## src/rtl/demux_lane_collector.sv

```systemverilog
// Collects demuxed serial bits into per-lane words, parks completed words in
// per-lane holding registers and drains them round-robin on a valid/ready port.
module demux_lane_collector #(
    parameter int unsigned WORD_W    = 8,
    parameter bit          MSB_FIRST = 1'b1
) (
    input  logic              clk,
    input  logic              rst_n,
    input  logic              bit_valid,
    output logic              bit_ready,
    input  logic [1:0]        lane_sel,
    input  logic [3:0]        lane_bits,
    output logic              word_valid,
    input  logic              word_ready,
    output logic [WORD_W-1:0] word_data,
    output logic [1:0]        word_lane,
    output logic              protocol_err
);

    localparam int unsigned     CntW    = (WORD_W > 2) ? $clog2(WORD_W) : 1;
    localparam logic [CntW-1:0] CntLast = CntW'(WORD_W - 1);

    logic [WORD_W-1:0] sr_q   [4];
    logic [WORD_W-1:0] sr_d   [4];
    logic [CntW-1:0]   cnt_q  [4];
    logic [CntW-1:0]   cnt_d  [4];
    logic [WORD_W-1:0] hold_q [4];
    logic [WORD_W-1:0] hold_d [4];
    logic [3:0]        hold_v_q, hold_v_d;
    logic [1:0]        rr_ptr_q, rr_ptr_d;
    logic              word_valid_q, word_valid_d;
    logic [WORD_W-1:0] word_data_q, word_data_d;
    logic [1:0]        word_lane_q, word_lane_d;
    logic              protocol_err_q, protocol_err_d;

    logic              sel_bit;
    logic              sel_last;
    logic              bit_acc;
    logic [WORD_W-1:0] shifted;
    logic [3:0]        sel_onehot;
    logic              out_load;
    logic              pick_found;
    logic [1:0]        pick_lane;
    logic [1:0]        scan_idx;

    // A lane stalls only when its hold is still occupied and this bit would complete a word.
    always_comb begin
        sel_bit    = lane_bits[lane_sel];
        sel_last   = (cnt_q[lane_sel] == CntLast);
        bit_ready  = !(hold_v_q[lane_sel] && sel_last);
        bit_acc    = bit_valid && bit_ready;
        sel_onehot = 4'b0001 << lane_sel;
        if (MSB_FIRST) begin
            shifted = {sr_q[lane_sel][WORD_W-2:0], sel_bit};
        end else begin
            shifted = {sel_bit, sr_q[lane_sel][WORD_W-1:1]};
        end
    end

    // Round-robin scan starting at rr_ptr over the registered hold flags.
    always_comb begin
        out_load   = !word_valid_q || word_ready;
        pick_found = 1'b0;
        pick_lane  = rr_ptr_q;
        scan_idx   = rr_ptr_q;
        for (int i = 0; i < 4; i++) begin
            scan_idx = rr_ptr_q + 2'(i);
            if (!pick_found && hold_v_q[scan_idx]) begin
                pick_found = 1'b1;
                pick_lane  = scan_idx;
            end
        end
    end

    always_comb begin
        sr_d           = sr_q;
        cnt_d          = cnt_q;
        hold_d         = hold_q;
        hold_v_d       = hold_v_q;
        rr_ptr_d       = rr_ptr_q;
        word_valid_d   = word_valid_q;
        word_data_d    = word_data_q;
        word_lane_d    = word_lane_q;
        protocol_err_d = protocol_err_q;

        if (out_load) begin
            if (pick_found) begin
                word_valid_d        = 1'b1;
                word_data_d         = hold_q[pick_lane];
                word_lane_d         = pick_lane;
                hold_v_d[pick_lane] = 1'b0;
                rr_ptr_d            = pick_lane + 2'd1;
            end else begin
                word_valid_d = 1'b0;
            end
        end

        // A completing lane never has its hold cleared this cycle, since bit_ready requires it empty.
        if (bit_acc) begin
            if ((lane_bits & ~sel_onehot) != 4'b0000) begin
                protocol_err_d = 1'b1;
            end
            sr_d[lane_sel] = shifted;
            if (sel_last) begin
                hold_d[lane_sel]   = shifted;
                hold_v_d[lane_sel] = 1'b1;
                cnt_d[lane_sel]    = '0;
            end else begin
                cnt_d[lane_sel] = cnt_q[lane_sel] + 1'b1;
            end
        end
    end

    always_ff @(posedge clk or negedge rst_n) begin
        if (!rst_n) begin
            for (int i = 0; i < 4; i++) begin
                sr_q[i]   <= '0;
                cnt_q[i]  <= '0;
                hold_q[i] <= '0;
            end
            hold_v_q       <= '0;
            rr_ptr_q       <= '0;
            word_valid_q   <= 1'b0;
            word_data_q    <= '0;
            word_lane_q    <= '0;
            protocol_err_q <= 1'b0;
        end else begin
            sr_q           <= sr_d;
            cnt_q          <= cnt_d;
            hold_q         <= hold_d;
            hold_v_q       <= hold_v_d;
            rr_ptr_q       <= rr_ptr_d;
            word_valid_q   <= word_valid_d;
            word_data_q    <= word_data_d;
            word_lane_q    <= word_lane_d;
            protocol_err_q <= protocol_err_d;
        end
    end

    assign word_valid   = word_valid_q;
    assign word_data    = word_data_q;
    assign word_lane    = word_lane_q;
    assign protocol_err = protocol_err_q;

endmodule

```

## config.mk

```make
export PLATFORM = asap7
export DESIGN_NAME = demux_lane_collector
export DESIGN_NICKNAME = d
export VERILOG_FILES = /design/src/rtl/demux_lane_collector.sv
export SDC_FILE = /design/constraint.sdc
export NUM_CORES = 1
export LEC_CHECK = 0
export ABC_AREA = 1
export ABC_CLOCK_PERIOD_IN_PS = 520
export BUFFER_PORTS_ARGS = -buffer_cell BUFx2_ASAP7_75t_R
export CORE_ASPECT_RATIO = 1.75
export CORE_MARGIN = 2.5
export CORE_UTILIZATION = 30
export CORNER = TC
export CTS_CLUSTER_SIZE = 25
export DETAILED_ROUTE_END_ITERATION = 10
export PLACE_DENSITY = 0.57
export REMOVE_ABC_BUFFERS = 1
export SLEW_MARGIN = 15
export SYNTH_ARGS = -nofsm -noshare
export SYNTH_HDL_FRONTEND = slang
export SYNTH_SLANG_ARGS = --single-unit
```

## constraint.sdc

```tcl
# times in ps, capacitances in fF
create_clock -name clk -period 520 [get_ports clk]
set_input_delay 78 -clock clk [delete_from_list [all_inputs] [get_ports clk]]
set_output_delay 78 -clock clk [all_outputs]
set_load 10 [all_outputs]
```

==> After elaboration in Yosys (flattened, before gate mapping) <==
Index checks and enable logic that the tools add are counted.
{ "classes": {"n_addsub": 5, "n_lt_le_gt_ge": 11, "eq_ne": 1, "shift": 1, "n_mux": 45, "bitwise": 9, "reduce_logical": 18} }
{ "op_table": {"columns": ["op", "count"], "rows": [
  ["$bwmux W32", 2],
  ["$bmux W8 S2", 2],
  ["$mux W8", 3],
  ["$lt A2 B3 Y1 const B", 6],
  ["$demux W8 S2", 1],
  ["$mux W4", 4],
  ["$mux W7", 2],
  ["$mux W1", 13],
  ["$and A12 B12 Y12", 1],
  ["$bmux W1 S2", 6],
  ["$bwmux W12", 1],
  ["$mux W12", 1],
  ["$not A12 Y12", 1],
  ["$mux W3", 3],
  ["$and A4 B4 Y4", 2],
  ["$logic_and A1 B1 Y1", 8],
  ["$not A4 Y4", 2],
  ["$bmux W3 S2", 1],
  ["$demux W3 S2", 1],
  ["$ge A3 B3 Y1 const B", 2],
  ["$mux W2", 3],
  ["$not A2 Y3", 2],
  ["$reduce_and A2 Y1", 3],
  ["$logic_not A1 Y1", 5],
  ["other kinds (11)", 15]
]} }
{ "word_totals": {"reg_bits": 94, "in_bits": 10, "out_inout_bits": 13, "word_cells": 108} }

==> Longest topological paths before layout <==
Gate-level depths: netlist (run 1).
{ "depth": {"ltp_word": 23, "mapped_depth": 14, "ltp_nobuf": 12} }

==> Worst setup path after synthesis (run 1) <==
OpenSTA, ideal clock, no wires.
{ "synth_timing": {"path_type": "flip-flop to flip-flop", "startpoint": "register rr_ptr_q[0]", "endpoint": "register hold_v_q[3]", "setup_ps": 27.3, "arrival_time_ps": 352.0, "t_required_ps": 492.7, "setup_slack_ps": 140.7, "path_stages_with_launch": 12, "path_cell_list": "DFFASRHQNx1 -> BUFx12f -> XNOR2x2 -> OAI21x1 -> NAND2x2 -> NOR2x2 -> NAND3x2 -> NOR2x1 -> INVx2 -> OAI21x1 -> AO21x1 -> NAND2x1"} }
{ "synth_via": {"elab_chain_cells": 23, "elab_cells_between_ends": 36} }
{ "synth_rtl": {"columns": ["element", "line_no", "source"], "rows": [
  ["from (decl)", "30", "logic [1:0] rr_ptr_q, rr_ptr_d;"],
  ["from (signal assigned)", "132", "rr_ptr_q <= rr_ptr_d;"],
  ["parallel branches: the longest is 18 deep, another holds $lt A2 B3 Y1", null, null],
  ["$mux W4 *", "87", "if (pick_found) begin"],
  ["$mux W4 *", "86", "if (out_load) begin"],
  ["$or A4 B4 Y4 (no line)", null, null],
  ["$mux W4", "104", "if (sel_last) begin"],
  ["$mux W4 *", "99", "if (bit_acc) begin"],
  ["net hold_v_d[3]", "29", "logic [3:0] hold_v_q, hold_v_d;"],
  ["to (signal assigned)", "131", "hold_v_q <= hold_v_d;"],
  ["to (decl)", "29", null]
]} }
Mark *: on every way through the listed nets, which the timed path passes. The select of a mux whose other input is x is not followed.
A chain may end at the register's enable or synchronous reset.

==> Worst setup path in the final report (run 1) <==
{ "layout_timing": {"startpoint": "register rr_ptr_q[1]", "endpoint": "register hold_v_q[0]"} }
The elaborated chain is that of the path after synthesis.

==> results of run 1 <==
==> layout by cell type (no fill, tap or decap), types with 2 or more instances in the layout <==
cell type,instances
BUFx16f,2
BUFx8,10
AOI22x1,2
INVx2,7
DFFASRHQNx1,90
OA21x2,2
BUFx3,16
AND3x1,5
OAI22x1,7
OAI21x1,64
NAND3x1,42
NAND3x2,2
AND2x2,6
INVx5,2
OA22x2,4
NOR2x1,29
AO21x1,14
AOI21x1,39
TIEHIx1,90
AO221x1,7
INVx3,3
NAND2x1,106
NOR3x1,28
NAND2x2,8
XNOR2x2,2
NOR2x2,6
AO22x1,2
BUFx2,21
INVx1,67
==> report_power, final <==
group          leakage [nW]  internal (mW)  switching [mW]  total, mW
Clock                  3.21         0.0782          0.0781      0.156
Combinational          38.6          0.208           0.473      0.681
Sequential             15.7          0.306          0.0533      0.359
Total                  57.5          0.592           0.604       1.20
==> worst reg2reg max path: stages (launching register included) <==
cell and delay (ps):
DFFASRHQNx1 97, INVx1 54, AOI21x1 32, NOR2x1 27
NOR3x1 36, NAND2x1 15, OA21x2 46, INVx2 57
NOR2x1 28, AO21x1 27, NAND2x1 11
==> registers in the layout, summed over array words and instances (netlist names) <==
signal,count
cnt_q,12
hold_v_q,4
rr_ptr_q,2
hold_q,32
word_valid,1
protocol_err,1
word_data,8
word_lane,2
sr_q,28
==> worst paths after layout <==
path	slack, ps	startpoint	end
max	68	rr_ptr_q[1]	hold_v_q[0]
min	8	rst_n	word_data[3]
max reg2reg	68	rr_ptr_q[1]	hold_v_q[0]
min reg2reg	55	protocol_err	protocol_err
max in group asynchronous	415	rst_n	cnt_q[6]
min in group clk	30	word_ready	word_valid
==> per-stage QoR <==
step	worst slack [ps]	utilization (%)
after global routing	44.92	34.86
final	68.08	34.86
after floorplan	-200.2	-
after CTS	63.12	34.63
after global placement	64.27	33.76
after detailed placement	64.37	33.76
==> cell type report <==
class,instances,area (um^2),area share [%]
inverter,75,3.412,3.527
tie,90,3.937,4.069
tap,162,4.724,4.883
timing repair buffer,40,3.718,3.843
clock buffer,11,1.954,2.020
sequential,90,34.12,35.27
multi-input combinational,381,44.44,45.94
clock inverter,5,0.4374,0.4521
==> cell families after synthesis <==
logic type	synth area share [%]
buffers and inverters	7.830
other	0.05129
xor gates and xnor gates	0.7694
DFF	40.01
AOI/OAI and AO/OA	19.73
and+or+nand+nor	31.61
==> metal layers <==
layer | vias to the layer above | wire length (um) | share of wire, % | global-route usage, %
M1 | 2008 | - | - | -
M2 | 3006 | 610 | 36 | 8.733
M3 | 129 | 967 | 57 | 10.14
M4 | 22 | 94 | 5.5 | 1.148
M5 | 0 | 29 | 1.7 | 1.131
M6 | 0 | 0 | 0 | 0
M7 | - | 0 | 0 | 0
==> reports/qor.txt, run 1 <==
max-cap violation count: 0
first-pass GRT wire length: 2.691 mm
Clk Latency, worst-skew pair: 56 ps
status: finished, final reports clean
placed instance area: 93.71 um^2
CTS sink cnt: 90
Pins Over Slew Limit: 0
PostCTS Resize Cnt: 0
via count: 5165
hold_buf cts: 0
gpl congestion: 0.4989
PortBufs: 22
hold slack final: 8.177 ps
Inserted Diodes: 0
Period minus WS final: 451.9 ps
Detail Route Antenna Nets: 0
Stages on worst setup path: 10
Final Skew: 3.470 ps
PwrDens: 12370 nW/um^2
Yosys reg bits: 90
Final Instance Area: 96.74 um^2
CP delay by family, top: simple AND/OR/NAND/NOR gates
critical path peak fanout: 13
Hold Crit Class: input pin to async pin
worst r2r path cells: 10
TritonCTS Buffers: 9
vias in the first global route: 4793
post-CTS setup buffers: 0
final setup fails: 0
Pwr Total: 1.197 mW
H-tree levels: 3
Slew @ Worst Pin: 125.1 ps
number of synthesis warnings: 1
Filler Cells Inserted: 1363
Setup TNS Final: 0 ps
Critical Path Source Type: register
CTS root buf: BUFx8
fin crit share: 86.91%
1st-iter DRT viols: 105
CTS tree: built
die area: 484.5 um^2
fmax: 2213 MHz
Unique masters post-synth: 35
Global Route Usage Sum: 4.408%
unrepaired setup endpoints after global routing: no
top cell type by total area after synthesis: DFFASRHQNx1
relative slew slack: 60.90%
CP bufs+invs: 2
nets@finish: 697
Starting Density: 30.73%
CTS clock-pin slew for the worst setup and hold paths: 19 ps
most frequent cell after synthesis: NAND2x1
HPWL after detailed placement: 1.264 mm
Synth Flop Type: DFFASRHQNx1
Setup crit end kind: register
largest net degree at the start of global routing: 69
Area Growth Syn to Fin: 13.44%
peak supply drop: 2.760 mV
Overflow after GRT: 0
Worst EP arrival: 487 ps
DRC violations left: 0
Mapped Cells: 581
crit path kind: register to register
ys async rst share: 100.0%
Rows: 81
register area share after synthesis: 40.01%
final wirelength: 1.701 mm
Req. time, crit path: 556 ps
die width: 17.75 um
IO Count: 23
CP peak stage delay: 97 ps
Mapped Area: 85.28 um^2
clock tree buffer depth: 2
top cells by area, synth: DFFASRHQNx1 40%, NAND2x1 11%, OAI21x1 8.8%
first-pass detailed-route iteration total: 4
syn avg cell area: 0.1468 um^2
Core Box Area: 277.5 um^2
count of non-filler cells in the finished layout: 854
Cell Chain, Critical Path: INVx1, AOI21x1, NOR2x1, NOR3x1, NAND2x1, OA21x2, INVx2, NOR2x1, AO21x1, NAND2x1
Placed Instances: 836
endpoints failing hold: 0
Post-synth top cells: 106 x NAND2x1, 90 x DFFASRHQNx1, 67 x INVx1
layout cell share with drive strength beyond 1: 13.87%
slowest cell on the critical path: DFFASRHQNx1
Vias/cell: 6.048
top-area cell type share of the netlist area: 40.01%
wire per inst: 1.992 um
leakage: 57.45 nW
die height: 27.30 um
Power figures use the tool's default switching activity.
==> run 2: changes to the inputs <==
Settings changed: REMOVE_ABC_BUFFERS 1 to unset, SLEW_MARGIN 15 to 0.
==> run 2 against run 1 <==
  * Cell count did not move
  * Combinational power rose by 0.7%
  * Register-to-register slack gained 11 ps
  * Clock skew decreased by 0.32 ps
  * Total power decreased by 0.42%
  * Global-route usage hardly changed
  * Via count decreased by 1.9%
  * Count of clock-buffer cells in the layout rose by 3
  * Sequential power barely moved
  * Routed wire length is 1.1% higher
==> reports/qor.txt, run 2 (synthesized netlist as in run 1, its figures left out) <==
status: finished, final reports clean
Final Worst Setup Slack: 79.10 ps (+11.03 ps)
most common cell after layout, fill and taps aside: NAND2x1
M2 Wirelength: 575 um (-5.7%)
1st-iter DRT viols: 115 (+9.5%)
Pwr Total: 1.192 mW (-0.42%)
clock tree buffer depth: 2 (unchanged)
Placed Instances: 838 (+0.24%)
DRC violations left: 0 (unchanged)
HPWL after detailed placement: 1.327 mm (+5.1%)
gpl congestion: 0.5719 (+15%)
layout cell share with drive strength beyond 1: 13.87% (unchanged)
Rows: 81 (unchanged)
worst flop-to-flop path endpoint: hold_v_q[0]
critical path peak fanout: 13 (unchanged)
M4 Wirelength: 78 um (-17%)
PwrDens: 12390 nW/um^2 (+0.15%)
RR Startpoint: rr_ptr_q[0]
Clk Latency, worst-skew pair: 56 ps (about the same)
crit path kind: register to register
fmax: 2268 MHz (+2.5%)
hold_buf cts: 0 (unchanged)
leading registers by flop count: hold_q (32), sr_q (28), cnt_q (12)
Detail Route Antenna Nets: 0 (unchanged)
fin crit share: 84.79% (-2.1 points)
Period minus WS final: 440.9 ps (-11.03 ps)
Global Route Usage Sum: 4.390% (-0.018 points)
Vias/cell: 5.936 (-1.9%)
count of non-filler cells in the finished layout: 854 (unchanged)
Worst EP arrival: 474 ps (-13 ps)
die area: 484.5 um^2 (unchanged)
final setup fails: 0 (unchanged)
via count: 5069 (-1.9%)
Critical Path Source Type: register
IO Count: 23 (unchanged)
Pins Over Slew Limit: 0 (unchanged)
hold slack final: 32.58 ps (+24.40 ps)
final wirelength: 1.719 mm (+1.1%)
largest net degree at the start of global routing: 61 (-12%)
PostCTS Resize Cnt: 0 (unchanged)
Final Util: 34.66% (-0.20 points)
first-pass GRT wire length: 2.680 mm (-0.41%)
Final Skew: 3.148 ps (-0.3224 ps)
Area Growth Syn to Fin: 12.79%
register-to-register setup slack: 79 ps (+11 ps)
TritonCTS Buffers: 9 (unchanged)
commonest cells after routing, fill and taps aside: 106 x NAND2x1, 90 x DFFASRHQNx1, 90 x TIEHIx1
Starting Density: 30.73% (unchanged)
WL M3: 1.002 mm (+3.6%)
Core Box Area: 277.5 um^2 (unchanged)
DR top layer: M5
PortBufs: 22 (unchanged)
Hold Crit Class: input pin to register
post-CTS setup buffers: 0 (unchanged)
Worst Hold Launch: word_ready
worst slack at placement: 76.47 ps (+12.11 ps)
unrepaired setup endpoints after global routing: no
relative slew slack: 37.25% (-24 points)
max-cap violation count: 0 (unchanged)
Setup crit end kind: register
hold path depth: 2
peak supply drop: 2.379 mV (-14%)
CTS tree: built
Final Instance Area: 96.18 um^2 (-0.57%)
vias in the first global route: 4703 (-1.9%)
nets@finish: 697 (unchanged)
leakage: 56.71 nW (-1.3%)
CTS sink cnt: 90 (unchanged)
max reg flops: 32 (unchanged)
die width: 17.75 um (unchanged)
hold path endpoint: word_valid
Setup TNS Final: 0 ps (unchanged)
endpoints failing hold: 0 (unchanged)
Inserted Diodes: 0 (unchanged)
wire per inst: 2.013 um (+1.1%)
Most flops, register: hold_q
die height: 27.30 um (unchanged)
first-pass detailed-route iteration total: 4 (unchanged)
Slew @ Worst Pin: 200.8 ps (+75.68 ps)
Critical path origin: rr_ptr_q[0]
CTS clock-pin slew for the worst setup and hold paths: 17 ps (-2 ps)
Req. time, crit path: 553 ps (-2 ps)
placed instance area: 94.00 um^2 (+0.31%)
H-tree levels: 3 (unchanged)
worst r2r path cells: 11 (+1)
CTS root buf: BUFx8
Overflow after GRT: 0 (unchanged)
## run 2: changes by cell type in the layout (fill, tap and decap cells not counted)
cell,before,now
BUFx2,21,25
BUFx16f,2,0
BUFx6f,1,3
INVx5,2,0
BUFx10,1,0
INVx4,1,0
## run 2: critical path, cell delays in order (launching register included)
cell,delay (ps)
DFFASRHQNx1,89
BUFx3,43
NAND2x1,25
AOI21x1,18
NOR2x1,31
NOR2x2,27
NAND3x2,27
NAND2x2,35
NAND2x2,52
NOR2x1,29
AO21x1,27
NAND2x1,12
## run 2: where the power goes
part	internal [mW]	switching (mW)
logic	0.209	0.477
registers	0.307	0.0540
clock network	0.0743	0.0706
## run 2: worst max path at each step
stage	endpoint	slack, ps	cells after the start
final	hold_v_q[0]	79	11
after global routing	word_data[0]	58	12
after CTS	word_data[0]	80	12
after detailed placement	word_data[0]	76	12
after global placement	word_data[5]	78	12
after floorplan	hold_v_q[3]	141	11
## run 2: layout make-up
class	count	area, um^2
Multi-Input combinational cell	381	44.44
Timing Repair Buffer	40	3.368
Tie cell	90	3.937
Clock inverter	2	0.1458
Clock buffer	14	2.041
Inverter	75	3.412
Fill cell	1315	181.3
Sequential cell	90	34.12
Tap cell	162	4.724
## run 2: metal layers
metal	track usage (%)	vias to the layer above
M6	0	0
M1	-	2007
M3	10.56	148
M7	0	-
M2	7.848	2886
M5	1.668	0
M4	0.9724	28
==> run 3: changes to the inputs <==
Settings changed: ABC_AREA 1 to 0, ABC_CLOCK_PERIOD_IN_PS 520 to 360, PLACE_DENSITY 0.57 to 0.59.
Clock period 520 ps to 360 ps, I/O delays scaled along.
==> run 3 against run 2 <==
  * Critical path depth fell by 6
  * Clock power increased by 26%
  * Critical path type is now register to output pin
  * First-iteration DRC count shrank 37%
  * Largest cell class is now flip-flops and latches
==> reports/qor.txt, run 3 <==
status: finished, final reports clean
CP bufs+invs: 1 (unchanged)
TritonCTS Buffers: 9 (unchanged)
Starting Density: 30.62% (-0.11 points)
Hold Crit Class: input pin to async pin
clock tree buffer depth: 2 (unchanged)
worst r2r path cells: 6 (-5)
leading registers by flop count: hold_q (32), sr_q (28), cnt_q (12)
M4 Usage GRT: 0.9950% (+0.023 points)
die height: 25.59 um (-6.3%)
Top cell by count, worst path: NAND2x1
ys async rst share: 100.0% (unchanged)
Synth Flop Type: DFFASRHQNx1
number of synthesis warnings: 1 (unchanged)
register-to-register setup slack: 30 ps (-49 ps)
H-tree levels: 3 (unchanged)
Most Crowded Layer GR: M3
Yosys reg bits: 90 (unchanged)
IO Count: 23 (unchanged)
leakage: 53.48 nW (-5.7%)
fin crit share: 95.84%
Critical Path Source Type: register
crit path kind: register to output pin
Setup TNS Final: 0 ps (unchanged)
1st-iter DRT viols: 72 (-37%)
die width: 16.76 um (-5.5%)
first-pass GRT wire length: 2.366 mm (-12%)
Core Box Area: 237.3 um^2 (-14%)
wire per inst: 1.958 um (-2.8%)
Slew @ Worst Pin: 158.2 ps (-42.61 ps)
PortBufs: 22 (unchanged)
Worst EP arrival: 291 ps (-183 ps)
GR Util M3: 9.521% (-1.0 points)
Clk Latency, worst-skew pair: 66 ps (+10 ps)
Int Power: 0.9069 mW (+54%)
Rows: 75 (-7.4%)
Post-synth top cells: 90 x DFFASRHQNx1, 85 x OA21x2, 69 x NAND2x1
final setup fails: 0 (unchanged)
via count: 4607 (-9.1%)
Req. time, crit path: 306 ps (-247 ps)
critical path peak fanout: 5 (-8)
gpl congestion: 0.5244 (-8.3%)
max-cap violation count: 0 (unchanged)
endpoints failing hold: 0 (unchanged)
max reg flops: 32 (unchanged)
register area share after synthesis: 46.96% (+7.0 points)
fmax: 2898 MHz
unrepaired setup endpoints after global routing: no
PwrDens: 17920 nW/um^2 (+45%)
commonest cells after routing, fill and taps aside: 90 x DFFASRHQNx1, 90 x TIEHIx1, 85 x OA21x2
vias in the first global route: 4367 (-7.1%)
Net Sw Frac: 39.58% (-11 points)
Mapped Area: 72.65 um^2 (-15%)
Flop pwr share: 38.5% (+8.2 points)
Unique masters post-synth: 33 (-5.7%)
first-pass detailed-route iteration total: 3 (-1)
Final Skew: 4.765 ps (+1.617 ps)
worst flop-to-flop path endpoint: rr_ptr_q[1]
Filler Cells Inserted: 1148 (-13%)
Pwr Total: 1.501 mW (+26%)
Cell Chain, Critical Path: NAND2x1, OA211x2, AO21x1, NAND2x1, BUFx6f
Global Route Usage Sum: 4.298% (-0.092 points)
most frequent cell after synthesis: DFFASRHQNx1
Clk network pwr share: 12.1% (about the same)
switching pwr: 0.5942 mW (-1.2%)
top-area cell type share of the netlist area: 46.96% (+7.0 points)
Comb pwr share: 49.4% (-8.2 points)
Period minus WS final: 345.0 ps
M2 GRT Util: 8.731% (+0.88 points)
top cell type by total area after synthesis: DFFASRHQNx1
Inserted Diodes: 0 (unchanged)
CTS clock-pin slew for the worst setup and hold paths: 29 ps (+11 ps)
CTS root buf: BUFx4
Vias/cell: 6.118 (+3.1%)
RR Startpoint: hold_v_q[2]
Pins Over Slew Limit: 0 (unchanged)
final wirelength: 1.474 mm (-14%)
nets@finish: 608 (-13%)
Area Growth Syn to Fin: 15.33%
relative slew slack: 50.57% (+13 points)
CTS tree: built
die area: 428.9 um^2 (-11%)
syn avg cell area: 0.1501 um^2 (+2.3%)
CTS sink cnt: 90 (unchanged)
Detail Route Antenna Nets: 0 (unchanged)
DRC violations left: 0 (unchanged)
CP delay by family, top: flip-flops
CP peak stage delay: 80 ps (-10 ps)
largest net degree at the start of global routing: 66 (+8.2%)
Most flops, register: hold_q
Setup crit end kind: output pin
layout cell share with drive strength beyond 1: 35.32% (+21 points)
top cells by area, synth: DFFASRHQNx1 47%, OA21x2 12%, NAND2x1 8.3%
Mapped Cells: 484 (-17%)
peak supply drop: 3.735 mV (+57%)
HPWL after detailed placement: 1.092 mm (-18%)
slowest cell on the critical path: DFFASRHQNx1
Overflow after GRT: 0 (unchanged)
[run 3: cell types whose count changed in the layout (fill, tap and decap cells not counted), sizes merged, moves of 20 or more]
cell    change
OA21       +83
OAI21      -51
NAND2      -45
NAND3      -44
AOI21      -34
INV        -29
NOR2       -28
NOR3       -28
AOI211     +22
OR2        +20
[run 3: cells by family (layout without fill, tap and decap cells)]
kind of cell / Yosys count / after routing / synth area share (%)
and+or+nand+nor: 144 / 144 / 17.68
AOI/OAI and AO/OA: 169 / 169 / 27.45
DFF: 90 / 90 / 46.96
xor gates and xnor gates: 6 / 6 / 1.365
buffers and inverters: 74 / 104 / 6.482
other: 1 / 90 / 0.06020
[run 3: final cells by class]
cell class                 count  area (um^2)  share of cell area (%)
timing repair buffer          43        3.791                   4.524
multi-input combinational    319        33.78                   40.32
tie                           90        3.937                   4.698
inverter                      45        2.012                   2.401
sequential                    90        34.12                   40.72
clock buffer                  13        1.516                   1.810
clock inverter                 3       0.2624                  0.3132
tap                          150        4.374                   5.220
[run 3: timing repair]
item	4_1_cts	5_1_grt
setup buffers	0	2
gates cloned	0	0
resized for setup	2	2
hold endpoints to repair	26	0
pin swaps	0	1
hold buffers	2	0
endpoints found under the setup margin	1	1
[run 3: how the worst max path moves through the flow]
stage	to	cells past startpoint	slack, ps	startpoint
finish	bit_ready	5	15	hold_v_q[2]
global route	bit_ready	5	1	hold_v_q[1]
CTS	bit_ready	5	4	hold_v_q[2]
detailed placement	hold_q[29]	8	20	lane_sel[1]
global placement	hold_q[29]	8	23	lane_sel[1]
floorplan	cnt_q[6]	6	59	cnt_q[3]
[run 3: power groups by stage]
stage	Clock [mW]	Combinational [mW]	Sequential, mW
detailed placement	0	0.743	0.588
CTS	0.185	0.746	0.579
floorplan	0	0.668	0.572
global route	0.193	0.781	0.587
global placement	0	0.737	0.586
finish	0.182	0.741	0.578
[run 3: layer usage]
layer	wire [um]	share of wire [%]
M7	0	0
M3	820	56
M5	36	2.4
M6	0	0
M4	77	5.2
M2	539	37
[run 3: metrics by stage]
stage	util (%)	instances	area (um^2)	setup slack (ps)	hold WS, ps
2_1_floorplan	-	573	76.55	59.49	32.84
3_3_place_gp	34.39	733	81.60	22.87	57.61
3_5_place_dp	34.39	733	81.60	19.55	57.79
4_1_cts	35.21	751	83.56	4.409	6.971
5_1_grt	35.31	753	83.79	1.468	6.593
6_report	35.31	753	83.79	14.98	8.610
